File: src/rtl/reg_access_ctrl_pkg.sv
// Shared types and constants for the register-file access sequencer.
package reg_access_ctrl_pkg;

  localparam int unsigned REG_WIDTH  = 32;
  localparam int unsigned ADDR_WIDTH = 4;
  localparam int unsigned WR_GAP_DEF = 2;
  localparam int unsigned NUM_SLOTS  = 2;

  localparam logic SLOT_RS1 = 1'b0;
  localparam logic SLOT_RS2 = 1'b1;

  typedef logic [ADDR_WIDTH-1:0] addr_t;
  typedef logic [REG_WIDTH-1:0]  data_t;

  localparam addr_t X0_ADDR = '0;

  typedef enum logic [2:0] {
    ST_IDLE,
    ST_WRITE,
    ST_WR_WAIT,
    ST_RD1,
    ST_RD2,
    ST_CAP,
    ST_RSP
  } state_e;

  typedef struct packed {
    addr_t rd;
    data_t data;
  } wb_req_t;

endpackage

File: src/rtl/reg_access_ctrl_if.sv
// Pipeline-side request/response channels plus the register-file port.
interface reg_access_ctrl_if;
  import reg_access_ctrl_pkg::*;

  logic  op_req_valid;
  logic  op_req_ready;
  addr_t op_rs1;
  addr_t op_rs2;
  logic  op_rsp_valid;
  logic  op_rsp_ready;
  data_t op_rs1_data;
  data_t op_rs2_data;
  logic  wb_valid;
  logic  wb_ready;
  addr_t wb_rd;
  data_t wb_data;
  logic  rf_read_en;
  logic  rf_write_en;
  addr_t rf_addr;
  data_t rf_wr_data;
  logic  rf_rd_data_val;
  data_t rf_rd_data;

  modport master (
    output op_req_valid, op_rs1, op_rs2, op_rsp_ready,
    output wb_valid, wb_rd, wb_data,
    output rf_rd_data_val, rf_rd_data,
    input  op_req_ready, op_rsp_valid, op_rs1_data, op_rs2_data,
    input  wb_ready, rf_read_en, rf_write_en, rf_addr, rf_wr_data
  );

  modport slave (
    input  op_req_valid, op_rs1, op_rs2, op_rsp_ready,
    input  wb_valid, wb_rd, wb_data,
    input  rf_rd_data_val, rf_rd_data,
    output op_req_ready, op_rsp_valid, op_rs1_data, op_rs2_data,
    output wb_ready, rf_read_en, rf_write_en, rf_addr, rf_wr_data
  );

endinterface

File: src/rtl/reg_rd_capture.sv
// Collects the two read results in arrival order; x0 slots capture zero.
module reg_rd_capture
  import reg_access_ctrl_pkg::*;
(
  input  logic  clk,
  input  logic  rst_n,
  input  logic  en_i,
  input  logic  clr_i,
  input  logic  val_i,
  input  data_t data_i,
  input  addr_t addr0_i,
  input  addr_t addr1_i,
  output data_t slot0_o,
  output data_t slot1_o,
  output logic  both_full_o,
  output logic  last_cap_o
);

  logic                             ptr_q;
  logic                             full_q;
  logic [NUM_SLOTS-1:0][REG_WIDTH-1:0] slot_q;
  logic                             cap;
  addr_t                            cur_addr;

  assign cap      = en_i & val_i & ~full_q;
  assign cur_addr = (ptr_q == SLOT_RS2) ? addr1_i : addr0_i;

  always_ff @(posedge clk) begin
    if (!rst_n) begin
      ptr_q  <= SLOT_RS1;
      full_q <= 1'b0;
      slot_q <= '0;
    end else if (clr_i) begin
      ptr_q  <= SLOT_RS1;
      full_q <= 1'b0;
    end else if (cap) begin
      slot_q[ptr_q] <= (cur_addr == X0_ADDR) ? '0 : data_i;
      if (ptr_q == SLOT_RS2) full_q <= 1'b1;
      else                   ptr_q  <= SLOT_RS2;
    end
  end

  // last_cap_o lets the sequencer leave CAP on the same edge the second slot fills
  assign last_cap_o  = cap & (ptr_q == SLOT_RS2);
  assign both_full_o = full_q;
  assign slot0_o     = slot_q[SLOT_RS1];
  assign slot1_o     = slot_q[SLOT_RS2];

endmodule

File: src/rtl/reg_access_ctrl.sv
// Serialises operand fetches and writebacks onto the single-port register file.
module reg_access_ctrl
  import reg_access_ctrl_pkg::*;
#(
  parameter int unsigned WR_GAP = WR_GAP_DEF
) (
  input logic              clk,
  input logic              rst_n,
  reg_access_ctrl_if.slave bus
);

  localparam int unsigned       CNT_W    = (WR_GAP > 2) ? $clog2(WR_GAP - 1) : 1;
  localparam logic [CNT_W-1:0]  CNT_LOAD = CNT_W'((WR_GAP > 1) ? WR_GAP - 2 : 0);

  state_e           state_q, state_d;
  wb_req_t          wb_q, wb_d;
  addr_t            rs1_q, rs1_d, rs2_q, rs2_d;
  logic [CNT_W-1:0] cnt_q, cnt_d;
  logic             idle_q, idle_d;
  logic             rd_en_q, rd_en_d, wr_en_q, wr_en_d;
  addr_t            rf_addr_q, rf_addr_d;
  data_t            rf_wdata_q, rf_wdata_d;
  logic             rsp_valid_q, rsp_valid_d;

  logic  both_full, last_cap, cap_en, cap_clr;
  data_t slot0, slot1;

  always_ff @(posedge clk) begin
    if (!rst_n) begin
      state_q     <= ST_IDLE;
      wb_q        <= '0;
      rs1_q       <= '0;
      rs2_q       <= '0;
      cnt_q       <= '0;
      idle_q      <= 1'b0;
      rd_en_q     <= 1'b0;
      wr_en_q     <= 1'b0;
      rf_addr_q   <= '0;
      rf_wdata_q  <= '0;
      rsp_valid_q <= 1'b0;
    end else begin
      state_q     <= state_d;
      wb_q        <= wb_d;
      rs1_q       <= rs1_d;
      rs2_q       <= rs2_d;
      cnt_q       <= cnt_d;
      idle_q      <= idle_d;
      rd_en_q     <= rd_en_d;
      wr_en_q     <= wr_en_d;
      rf_addr_q   <= rf_addr_d;
      rf_wdata_q  <= rf_wdata_d;
      rsp_valid_q <= rsp_valid_d;
    end
  end

  // Next state, then register-file strobes decoded from the state being entered
  always_comb begin
    state_d     = state_q;
    wb_d        = wb_q;
    rs1_d       = rs1_q;
    rs2_d       = rs2_q;
    cnt_d       = cnt_q;
    rd_en_d     = 1'b0;
    wr_en_d     = 1'b0;
    rf_addr_d   = rf_addr_q;
    rf_wdata_d  = rf_wdata_q;
    rsp_valid_d = 1'b0;

    unique case (state_q)
      ST_IDLE: begin
        if (idle_q) begin
          if (bus.wb_valid) begin
            if (bus.wb_rd != X0_ADDR) begin
              wb_d    = '{rd: bus.wb_rd, data: bus.wb_data};
              state_d = ST_WRITE;
            end
          end else if (bus.op_req_valid) begin
            rs1_d   = bus.op_rs1;
            rs2_d   = bus.op_rs2;
            state_d = ST_RD1;
          end
        end
      end
      ST_WRITE: begin
        cnt_d   = CNT_LOAD;
        state_d = (WR_GAP > 1) ? ST_WR_WAIT : ST_IDLE;
      end
      ST_WR_WAIT: begin
        if (cnt_q == '0) state_d = ST_IDLE;
        else             cnt_d   = cnt_q - 1'b1;
      end
      ST_RD1:  state_d = ST_RD2;
      ST_RD2:  state_d = ST_CAP;
      ST_CAP:  if (both_full || last_cap) state_d = ST_RSP;
      ST_RSP:  if (bus.op_rsp_ready) state_d = ST_IDLE;
      default: state_d = ST_IDLE;
    endcase

    case (state_d)
      ST_WRITE: begin
        wr_en_d    = 1'b1;
        rf_addr_d  = wb_d.rd;
        rf_wdata_d = wb_d.data;
      end
      ST_RD1: begin
        rd_en_d   = 1'b1;
        rf_addr_d = rs1_d;
      end
      ST_RD2: begin
        rd_en_d   = 1'b1;
        rf_addr_d = rs2_d;
      end
      ST_RSP:  rsp_valid_d = 1'b1;
      default: ;
    endcase

    idle_d = (state_d == ST_IDLE);
  end

  assign cap_en  = (state_q == ST_RD2) || (state_q == ST_CAP);
  assign cap_clr = (state_q == ST_RSP) && bus.op_rsp_ready;

  reg_rd_capture u_capture (
    .clk         (clk),
    .rst_n       (rst_n),
    .en_i        (cap_en),
    .clr_i       (cap_clr),
    .val_i       (bus.rf_rd_data_val),
    .data_i      (bus.rf_rd_data),
    .addr0_i     (rs1_q),
    .addr1_i     (rs2_q),
    .slot0_o     (slot0),
    .slot1_o     (slot1),
    .both_full_o (both_full),
    .last_cap_o  (last_cap)
  );

  // Writeback wins in IDLE, so the fetch ready has to see wb_valid directly
  assign bus.wb_ready     = idle_q;
  assign bus.op_req_ready = idle_q & ~bus.wb_valid;
  assign bus.op_rsp_valid = rsp_valid_q;
  assign bus.op_rs1_data  = slot0;
  assign bus.op_rs2_data  = slot1;
  assign bus.rf_read_en   = rd_en_q;
  assign bus.rf_write_en  = wr_en_q;
  assign bus.rf_addr      = rf_addr_q;
  assign bus.rf_wr_data   = rf_wdata_q;

endmodule

File: src/flat_wrapper.sv
// flat-port wrapper written by rule: the top's interface ports become plain ports
module reg_access_ctrl_flat import reg_access_ctrl_pkg::*;
#(
  parameter int unsigned WR_GAP = WR_GAP_DEF
)
  (clk, rst_n, bus_op_req_valid, bus_op_rs1, bus_op_rs2, bus_op_rsp_ready, bus_wb_valid, bus_wb_rd, bus_wb_data, bus_rf_rd_data_val, bus_rf_rd_data, bus_op_req_ready, bus_op_rsp_valid, bus_op_rs1_data, bus_op_rs2_data, bus_wb_ready, bus_rf_read_en, bus_rf_write_en, bus_rf_addr, bus_rf_wr_data);
  reg_access_ctrl_if bus_i ();
  input logic clk;
  input logic rst_n;
  input wire logic [$bits(bus_i.op_req_valid)-1:0] bus_op_req_valid;
  input wire logic [$bits(bus_i.op_rs1)-1:0] bus_op_rs1;
  input wire logic [$bits(bus_i.op_rs2)-1:0] bus_op_rs2;
  input wire logic [$bits(bus_i.op_rsp_ready)-1:0] bus_op_rsp_ready;
  input wire logic [$bits(bus_i.wb_valid)-1:0] bus_wb_valid;
  input wire logic [$bits(bus_i.wb_rd)-1:0] bus_wb_rd;
  input wire logic [$bits(bus_i.wb_data)-1:0] bus_wb_data;
  input wire logic [$bits(bus_i.rf_rd_data_val)-1:0] bus_rf_rd_data_val;
  input wire logic [$bits(bus_i.rf_rd_data)-1:0] bus_rf_rd_data;
  output wire logic [$bits(bus_i.op_req_ready)-1:0] bus_op_req_ready;
  output wire logic [$bits(bus_i.op_rsp_valid)-1:0] bus_op_rsp_valid;
  output wire logic [$bits(bus_i.op_rs1_data)-1:0] bus_op_rs1_data;
  output wire logic [$bits(bus_i.op_rs2_data)-1:0] bus_op_rs2_data;
  output wire logic [$bits(bus_i.wb_ready)-1:0] bus_wb_ready;
  output wire logic [$bits(bus_i.rf_read_en)-1:0] bus_rf_read_en;
  output wire logic [$bits(bus_i.rf_write_en)-1:0] bus_rf_write_en;
  output wire logic [$bits(bus_i.rf_addr)-1:0] bus_rf_addr;
  output wire logic [$bits(bus_i.rf_wr_data)-1:0] bus_rf_wr_data;
  assign bus_i.op_req_valid = bus_op_req_valid;
  assign bus_i.op_rs1 = bus_op_rs1;
  assign bus_i.op_rs2 = bus_op_rs2;
  assign bus_i.op_rsp_ready = bus_op_rsp_ready;
  assign bus_i.wb_valid = bus_wb_valid;
  assign bus_i.wb_rd = bus_wb_rd;
  assign bus_i.wb_data = bus_wb_data;
  assign bus_i.rf_rd_data_val = bus_rf_rd_data_val;
  assign bus_i.rf_rd_data = bus_rf_rd_data;
  assign bus_op_req_ready = bus_i.op_req_ready;
  assign bus_op_rsp_valid = bus_i.op_rsp_valid;
  assign bus_op_rs1_data = bus_i.op_rs1_data;
  assign bus_op_rs2_data = bus_i.op_rs2_data;
  assign bus_wb_ready = bus_i.wb_ready;
  assign bus_rf_read_en = bus_i.rf_read_en;
  assign bus_rf_write_en = bus_i.rf_write_en;
  assign bus_rf_addr = bus_i.rf_addr;
  assign bus_rf_wr_data = bus_i.rf_wr_data;
  reg_access_ctrl #(.WR_GAP(WR_GAP)) u_core (.clk(clk), .rst_n(rst_n), .bus(bus_i));
endmodule
File: config.mk
export PLATFORM = ihp-sg13g2
export DESIGN_NAME = reg_access_ctrl_flat
export DESIGN_NICKNAME = d
export VERILOG_FILES = /design/src/rtl/reg_access_ctrl_pkg.sv /design/src/rtl/reg_access_ctrl_if.sv /design/src/rtl/reg_rd_capture.sv /design/src/rtl/reg_access_ctrl.sv /design/src/flat_wrapper.sv
export SDC_FILE = /design/constraint.sdc
export NUM_CORES = 1
export LEC_CHECK = 0
export ABC_AREA = 1
export BUFFER_PORTS_ARGS = -buffer_cell sg13g2_buf_2
export CAP_MARGIN = 20
export CELL_PAD_IN_SITES_DETAIL_PLACEMENT = 1
export CELL_PAD_IN_SITES_GLOBAL_PLACEMENT = 2
export CORE_ASPECT_RATIO = 1.25
export CORE_MARGIN = 24
export CORE_UTILIZATION = 32
export CTS_CLUSTER_DIAMETER = 30
export DETAILED_ROUTE_END_ITERATION = 10
export MAX_ROUTING_LAYER = Metal4
export PLACE_DENSITY = 0.9
export SLEW_MARGIN = 0
export SYNTH_ARGS = -nofsm -noshare
export SYNTH_HDL_FRONTEND = slang
export SYNTH_SLANG_ARGS = --single-unit
File: constraint.sdc
create_clock -name clk -period 1.4 [get_ports clk]
set_clock_uncertainty 0.15 [all_clocks]
set_input_delay 0.42 -clock clk [delete_from_list [all_inputs] [get_ports clk]]
set_output_delay 0.42 -clock clk [all_outputs]
set_load 0.05 [all_outputs]
==> flow_metrics.env, run 1 <==
export IMPL_antenna_found_initial=0
export IMPL_synth_comb_area_leader="compound AO/OA/AOI/OAI gates"
export IMPL_overflow=0
export IMPL_reg2reg_depth=9
export IMPL_area_growth_pct=50.0
export IMPL_die_h_um=242
export IMPL_route_detailed_drc=0
export IMPL_hold_depth=3
export IMPL_nets=1042
export IMPL_synth_area_um2=9590
export IMPL_drtIter0Drc=173
export IMPL_slowest_delay_ps=200
export IMPL_port_buffers=186
export IMPL_yosys_area_share_xor_xnor_pct=0
export IMPL_violations="max-fanout violations"
export IMPL_total_power_mw=10.4
export IMPL_outcome="finished with violations"
export IMPL_hold_viol_final=0
export IMPL_wirelength_um=25500
export IMPL_drv_fanout=1
export IMPL_power_frac_clock_pct=45.6
export IMPL_finalCritPeriodShare_pct=95.3
export IMPL_fp_dieW_um=203
export IMPL_final_antenna_net_count=0
export IMPL_clock_sinks=121
export IMPL_grt_pass1_vias=5479
export IMPL_cp_data_arrival_time_ps=760
export IMPL_p_leak_nw=934
export IMPL_power_density_nw_per_um2=722
export IMPL_peakVddDrop_mv=4.47
export IMPL_combPwrFrac_pct=7.4
export IMPL_insertion_delay_ps=370
export IMPL_r2r_end="u_core.u_capture.slot1_o[15]"
export IMPL_hold_class="in -> reg"
export IMPL_setup_slack_ps=65.9
export IMPL_clockBufferDepth=3
export IMPL_synth_seq_cells=121
export IMPL_post_route_util_pct=49.2
export IMPL_initial_utilization_pct=32.8
export IMPL_cts_htree_levels=5
export IMPL_layout_min_cycle_time_ps=1330
export IMPL_setup_tns_ps=0
export IMPL_p_sw_mw=1.87
export IMPL_seq_power_share_pct=47.0
export IMPL_grt_pass1_wl_um=38900
export IMPL_cts_hold_buf=0
export IMPL_finalSetupViolCount=0
export IMPL_ys_seq_area_share_pct=61.8
export IMPL_synth_cell_types=24
export IMPL_required_ps=830
export IMPL_timing_fmax_ghz=0.750
export IMPL_wire_per_inst_um=26.5
export IMPL_cts_tree="built"
export IMPL_min_to="u_core.bus.rf_wr_data[14]"
export IMPL_synth_compound_area_share_pct=17.3
export IMPL_coreArea_um2=29200
export IMPL_relSlewSlack_pct=91.7
export IMPL_num_antenna_cells=0
export IMPL_timing_rr_start="u_core.state_q[2]"
export IMPL_via_count=4861
export IMPL_syn_area_per_cell_um2=17.2
export IMPL_synth_mux_area_share_pct=0
export IMPL_switching_share_pct=18.0
export IMPL_taps=0
export IMPL_viasPerCell=5.04
export IMPL_ios=187
export IMPL_cts_root_buffer="buf_8"
export IMPL_slew_violations=0
export IMPL_intPower_mw=8.51
export IMPL_worst_path_max_delay_cell="dfrbpq_2"
export IMPL_dieArea_um2=49000
export IMPL_rows=50
export IMPL_syn_inst=557
export IMPL_grt_max_degree=17
export IMPL_whs_ps=77.7
export IMPL_min_from="bus_wb_data[14]"
export IMPL_drive_gt1_share_pct=29.7
export IMPL_dpl_worst_slack_ps=-82.4
export IMPL_cts_buffers_inserted=49
export IMPL_worstPathMaxFanout=4
export IMPL_dp_final_hpwl_um=20700
export IMPL_cp_end_kind="output pin"
export IMPL_grt_use_total_pct=9.80
export IMPL_maxCapViolCount=0
export IMPL_dr_pass1_iters=4
export IMPL_gp_congestion=0.743
export IMPL_crit_chain="nand2_2 -> inv_1 -> buf_8"
export IMPL_crit_type="reg -> out"
export IMPL_rrSetupSlack_ps=120
export IMPL_path_clk_slew_ps=20
export IMPL_tightest_slew_ps=207
export IMPL_start_kind="flip-flop"
export IMPL_yosys_area_share_simple_pct=15.6
export IMPL_yosysWarnings=1
[per-layer routing]
layer	GRT usage (%)	wire, um
Metal2	15.9	12500
Metal3	12.6	13000
Metal4	0	88
Metal5	-	0
[power by group through the flow]
stage | registers, mW | logic, mW | clock network [mW]
after global placement | 4.91 | 0.756 | 0
after global routing | 4.89 | 0.844 | 4.99
after floorplan | 5.05 | 0.302 | 0
final | 4.88 | 0.763 | 4.74
after CTS | 4.88 | 0.769 | 4.80
after detailed placement | 4.91 | 0.759 | 0
[worst max-delay path, delay by kind of cell, from the launching register on]
family,cells,cell delay [ps]
buf+inv,2,140
flops,1,200
simple gates,1,60
[cells in the mapped netlist]
| master | number | area, um2 |
|---|---|---|
| a21oi_1 | 117 | 1060 |
| a22oi_1 | 1 | 10.8 |
| and2_1 | 1 | 9.07 |
| and3_1 | 4 | 50.8 |
| buf_1 | 19 | 138 |
| buf_2 | 18 | 163 |
| buf_4 | 6 | 87.1 |
| dfrbpq_1 | 121 | 5930 |
| inv_1 | 16 | 87.1 |
| inv_2 | 1 | 7.26 |
| inv_4 | 1 | 10.9 |
| nand2_1 | 119 | 864 |
| nand2_2 | 3 | 32.7 |
| nand2b_1 | 5 | 45.4 |
| nand3_1 | 11 | 99.8 |
| nand4_1 | 2 | 21.8 |
| nor2_1 | 29 | 210 |
| nor2_2 | 3 | 32.7 |
| nor2b_1 | 9 | 81.6 |
| nor2b_2 | 1 | 12.7 |
| nor3_1 | 3 | 27.2 |
| nor4_1 | 1 | 10.9 |
| o21ai_1 | 65 | 590 |
| tiehi | 1 | 7.26 |
[kinds of logic after synthesis]
kind of cell	count (synthesis)
AO/OA/AOI/OAI	183
flip-flops	121
other	1
buffers and inverters	61
AND/OR/NAND/NOR	191
[area by class of cell]
cell class              instances  area (um2)
fillers                      2038       14800
multi-input cells             374        3170
tie cells                     121         878
inverters                      18         107
clock inverters                 7        38.1
repair buffers                275        2760
clock buffers                  49        1500
flip-flops and latches        121        5930
[worst max path at each step]
stage                              startpoint                            to  slack [ps]  cells past startpoint
after floorplan                  bus_wb_valid         u_core.bus.rf_addr[2]         120                     10
after global routing        u_core.state_q[2]  u_core.u_capture.slot1_o[15]          -1                      9
final                     u_core.bus.wb_ready              bus_op_req_ready          70                      3
after global placement           bus_wb_valid         u_core.bus.rf_addr[0]         -70                      9
after CTS                 u_core.bus.wb_ready              bus_op_req_ready          20                      3
after detailed placement         bus_wb_valid         u_core.bus.rf_addr[0]         -80                      9
[metrics by stage]
step,area [um2],std cells
after floorplan,10500,677
after global placement,12800,908
after detailed placement,12800,908
after CTS,14400,964
after global routing,14400,965
final,14400,965
[placed cells by master (no fill, tap or decap)]
cell type  netlist  routed
nand2b_1         5       5
dfrbpq_1       121     120
nor2b_2          1       1
nand2_2          3       4
nand3_1         11      11
nor2b_1          9       9
a21oi_1        117     117
a22oi_1          1       1
nor2_1          29      28
nor4_1           1       1
inv_2            1       2
inv_1           16      22
dfrbpq_2         0       1
nor3_1           3       3
inv_4            1       1
buf_2           18     201
buf_16           0      17
buf_4            6       2
nand4_1          2       2
and2_1           1       1
and3_1           4       4
tiehi            1     121
nand2_1        119     118
nor2_2           3       4
buf_8            0      54
o21ai_1         65      65
buf_1           19      50
[timing repair]
item,4_1_cts,5_1_grt
gates resized for setup,3,5
setup buffers,0,1
endpoints found under the setup margin,1,46
[state kept, by name, summed over array words and instances (netlist names)]
name and cells:
u_core.bus.rf_wr_data 32, u_core.bus.rf_write_en 1, u_core.u_capture.both_full_o 1, u_core.state_q 3, u_core.rs2_q 4, u_core.wb_q 4
u_core.u_capture.slot0_o 32, u_core.bus.rf_addr 4, u_core.u_capture.slot1_o 32, u_core.bus.wb_ready 1, u_core.u_capture.ptr_q 1, u_core.rs1_q 4
u_core.bus.op_rsp_valid 1, u_core.bus.rf_read_en 1
Power figures use the tool's default switching activity.
==> run 2, diff against run 1 <==
==> constraint.sdc (replaced) <==
create_clock -name clk -period 1.4 [get_ports clk]
set_clock_uncertainty 0.15 [all_clocks]
set_input_delay 0.28 -clock clk [delete_from_list [all_inputs] [get_ports clk]]
set_output_delay 0.28 -clock clk [all_outputs]
set_load 0.05 [all_outputs]
==> flow_metrics.env, run 2 (synthesis results as in run 1) <==
export IMPL_cts_buffers_inserted=49
export IMPL_maxCapViolCount=0
export IMPL_finalSetupViolCount=0
export IMPL_timing_fmax_ghz=0.733
export IMPL_crit_type="in -> reg"
export IMPL_outcome="finished with violations"
export IMPL_hold_viol_final=0
export IMPL_via_count=5305
export IMPL_drive_gt1_share_pct=27.0
export IMPL_power_density_nw_per_um2=695
export IMPL_required_ps=1500
export IMPL_drtIter0Drc=250
export IMPL_grt_max_degree=17
export IMPL_relSlewSlack_pct=92.4
export IMPL_viasPerCell=5.18
export IMPL_final_common_cell="buf_2"
export IMPL_die_h_um=242
export IMPL_multi_input_area_um2=3180
export IMPL_grt_pass1_wl_um=44400
export IMPL_metal3_usage_pct=13.5
export IMPL_fp_dieW_um=203
export IMPL_finalCritPeriodShare_pct=97.4
export IMPL_rows=50
export IMPL_peakVddDrop_mv=6.41
export IMPL_area_growth_pct=58.5
export IMPL_nets=1101
export IMPL_tightest_slew_ps=190
export IMPL_dp_final_hpwl_um=20700
export IMPL_grt_use_total_pct=11.3
export IMPL_route_detailed_drc=0
export IMPL_cts_tree="built"
export IMPL_violations="max-fanout violations"
export IMPL_ios=187
export IMPL_grt_busiest_layer="Metal2"
export IMPL_clockBufferDepth=3
export IMPL_worstPathMaxFanout=8
export IMPL_seq_area_um2=5930
export IMPL_metal2_usage_pct=19.6
export IMPL_coreArea_um2=29200
export IMPL_dieArea_um2=49000
export IMPL_grt_pass1_vias=5815
export IMPL_cp_data_arrival_time_ps=1460
export IMPL_initial_utilization_pct=32.8
export IMPL_cts_htree_levels=5
export IMPL_wire_per_inst_um=28.9
export IMPL_overflow=0
export IMPL_hold_class="in -> reg"
export IMPL_start_kind="input pin"
export IMPL_insertion_delay_ps=380
export IMPL_dr_pass1_iters=4
export IMPL_path_clk_slew_ps=30
export IMPL_final_cell_mix="buf_2 (203), dfrbpq_1 (121), tiehi (121)"
export IMPL_post_route_util_pct=52.0
export IMPL_port_buffers=186
export IMPL_cp_end_kind="flip-flop"
export IMPL_gp_congestion=0.740
export IMPL_drv_fanout=1
export IMPL_layout_min_cycle_time_ps=1360
export IMPL_num_antenna_cells=0
export IMPL_total_power_mw=10.6
export IMPL_antenna_found_initial=0
export IMPL_cts_root_buffer="buf_8"
export IMPL_final_antenna_net_count=0
export IMPL_taps=0
export IMPL_n_fill_cell=1931
export IMPL_clock_sinks=121
export IMPL_grt_use_metal4_pct=0.0811
export IMPL_wirelength_um=29600
export IMPL_slew_violations=0
export IMPL_p_leak_nw=902
==> run 2: routing by layer <==
metal   routed length [um]  up-vias
Metal1                   -     2771
Metal3               13900       80
Metal5                   0        -
Metal4                 439        0
Metal2               15300     2454
==> run 2: layout make-up <==
| cell class | instances | area share [%] |
|---|---|---|
| tie cells | 121 | 5.78 |
| clock inverters | 7 | 0.251 |
| inverters | 18 | 0.693 |
| repair buffers | 334 | 23.5 |
| flip-flops and latches | 121 | 39.0 |
| clock buffers | 49 | 9.90 |
| multi-input cells | 374 | 20.9 |
==> run 2: metrics by stage <==
stage                     area [um2]  hold WS (ps)  cells  setup TNS [ps]  setup slack [ps]
final                          15200          17.6   1024               0              36.0
after global routing           15200          13.5   1024           -44.0             -20.5
after CTS                      15100          8.45   1020               0              45.5
after detailed placement       12400           143    894               0              11.7
after global placement         12400           139    893               0              51.3
after floorplan                10500           126    677               0               196
==> run 2: what timing repair did <==
item / 4_1_cts / 5_1_grt
resized for setup: 0 / 12
setup buffers: 0 / 4
endpoints found under the setup margin: 0 / 52
hold endpoints to repair: 102 / 0
hold buffers: 70 / 0
==> run 2: worst paths after layout <==
kind	slack (ps)	to	cells after the start	startpoint
setup / recovery	40	u_core.bus.rf_wr_data[28]	9	bus_wb_rd[3]
hold / removal	20	u_core.rs1_q[2]	4	bus_op_rs1[2]
setup reg to reg	110	u_core.u_capture.slot0_o[6]	9	u_core.state_q[2]
hold reg to reg	150	u_core.rs1_q[1]	2	u_core.rs1_q[1]
==> run 2: power breakdown <==
part / switching, mW / internal (mW)
clock network: 1.40 / 3.40
registers: 0.0422 / 4.84
logic: 0.533 / 0.351
==> run 2: critical path: stages <==
cell and delay [ps]:
dlygate4sd3_1 380, buf_2 90, nor2_1 60, nand2_1 80
nand2_2 60, buf_2 130, buf_1 190, nand2_1 90
a21oi_1 100
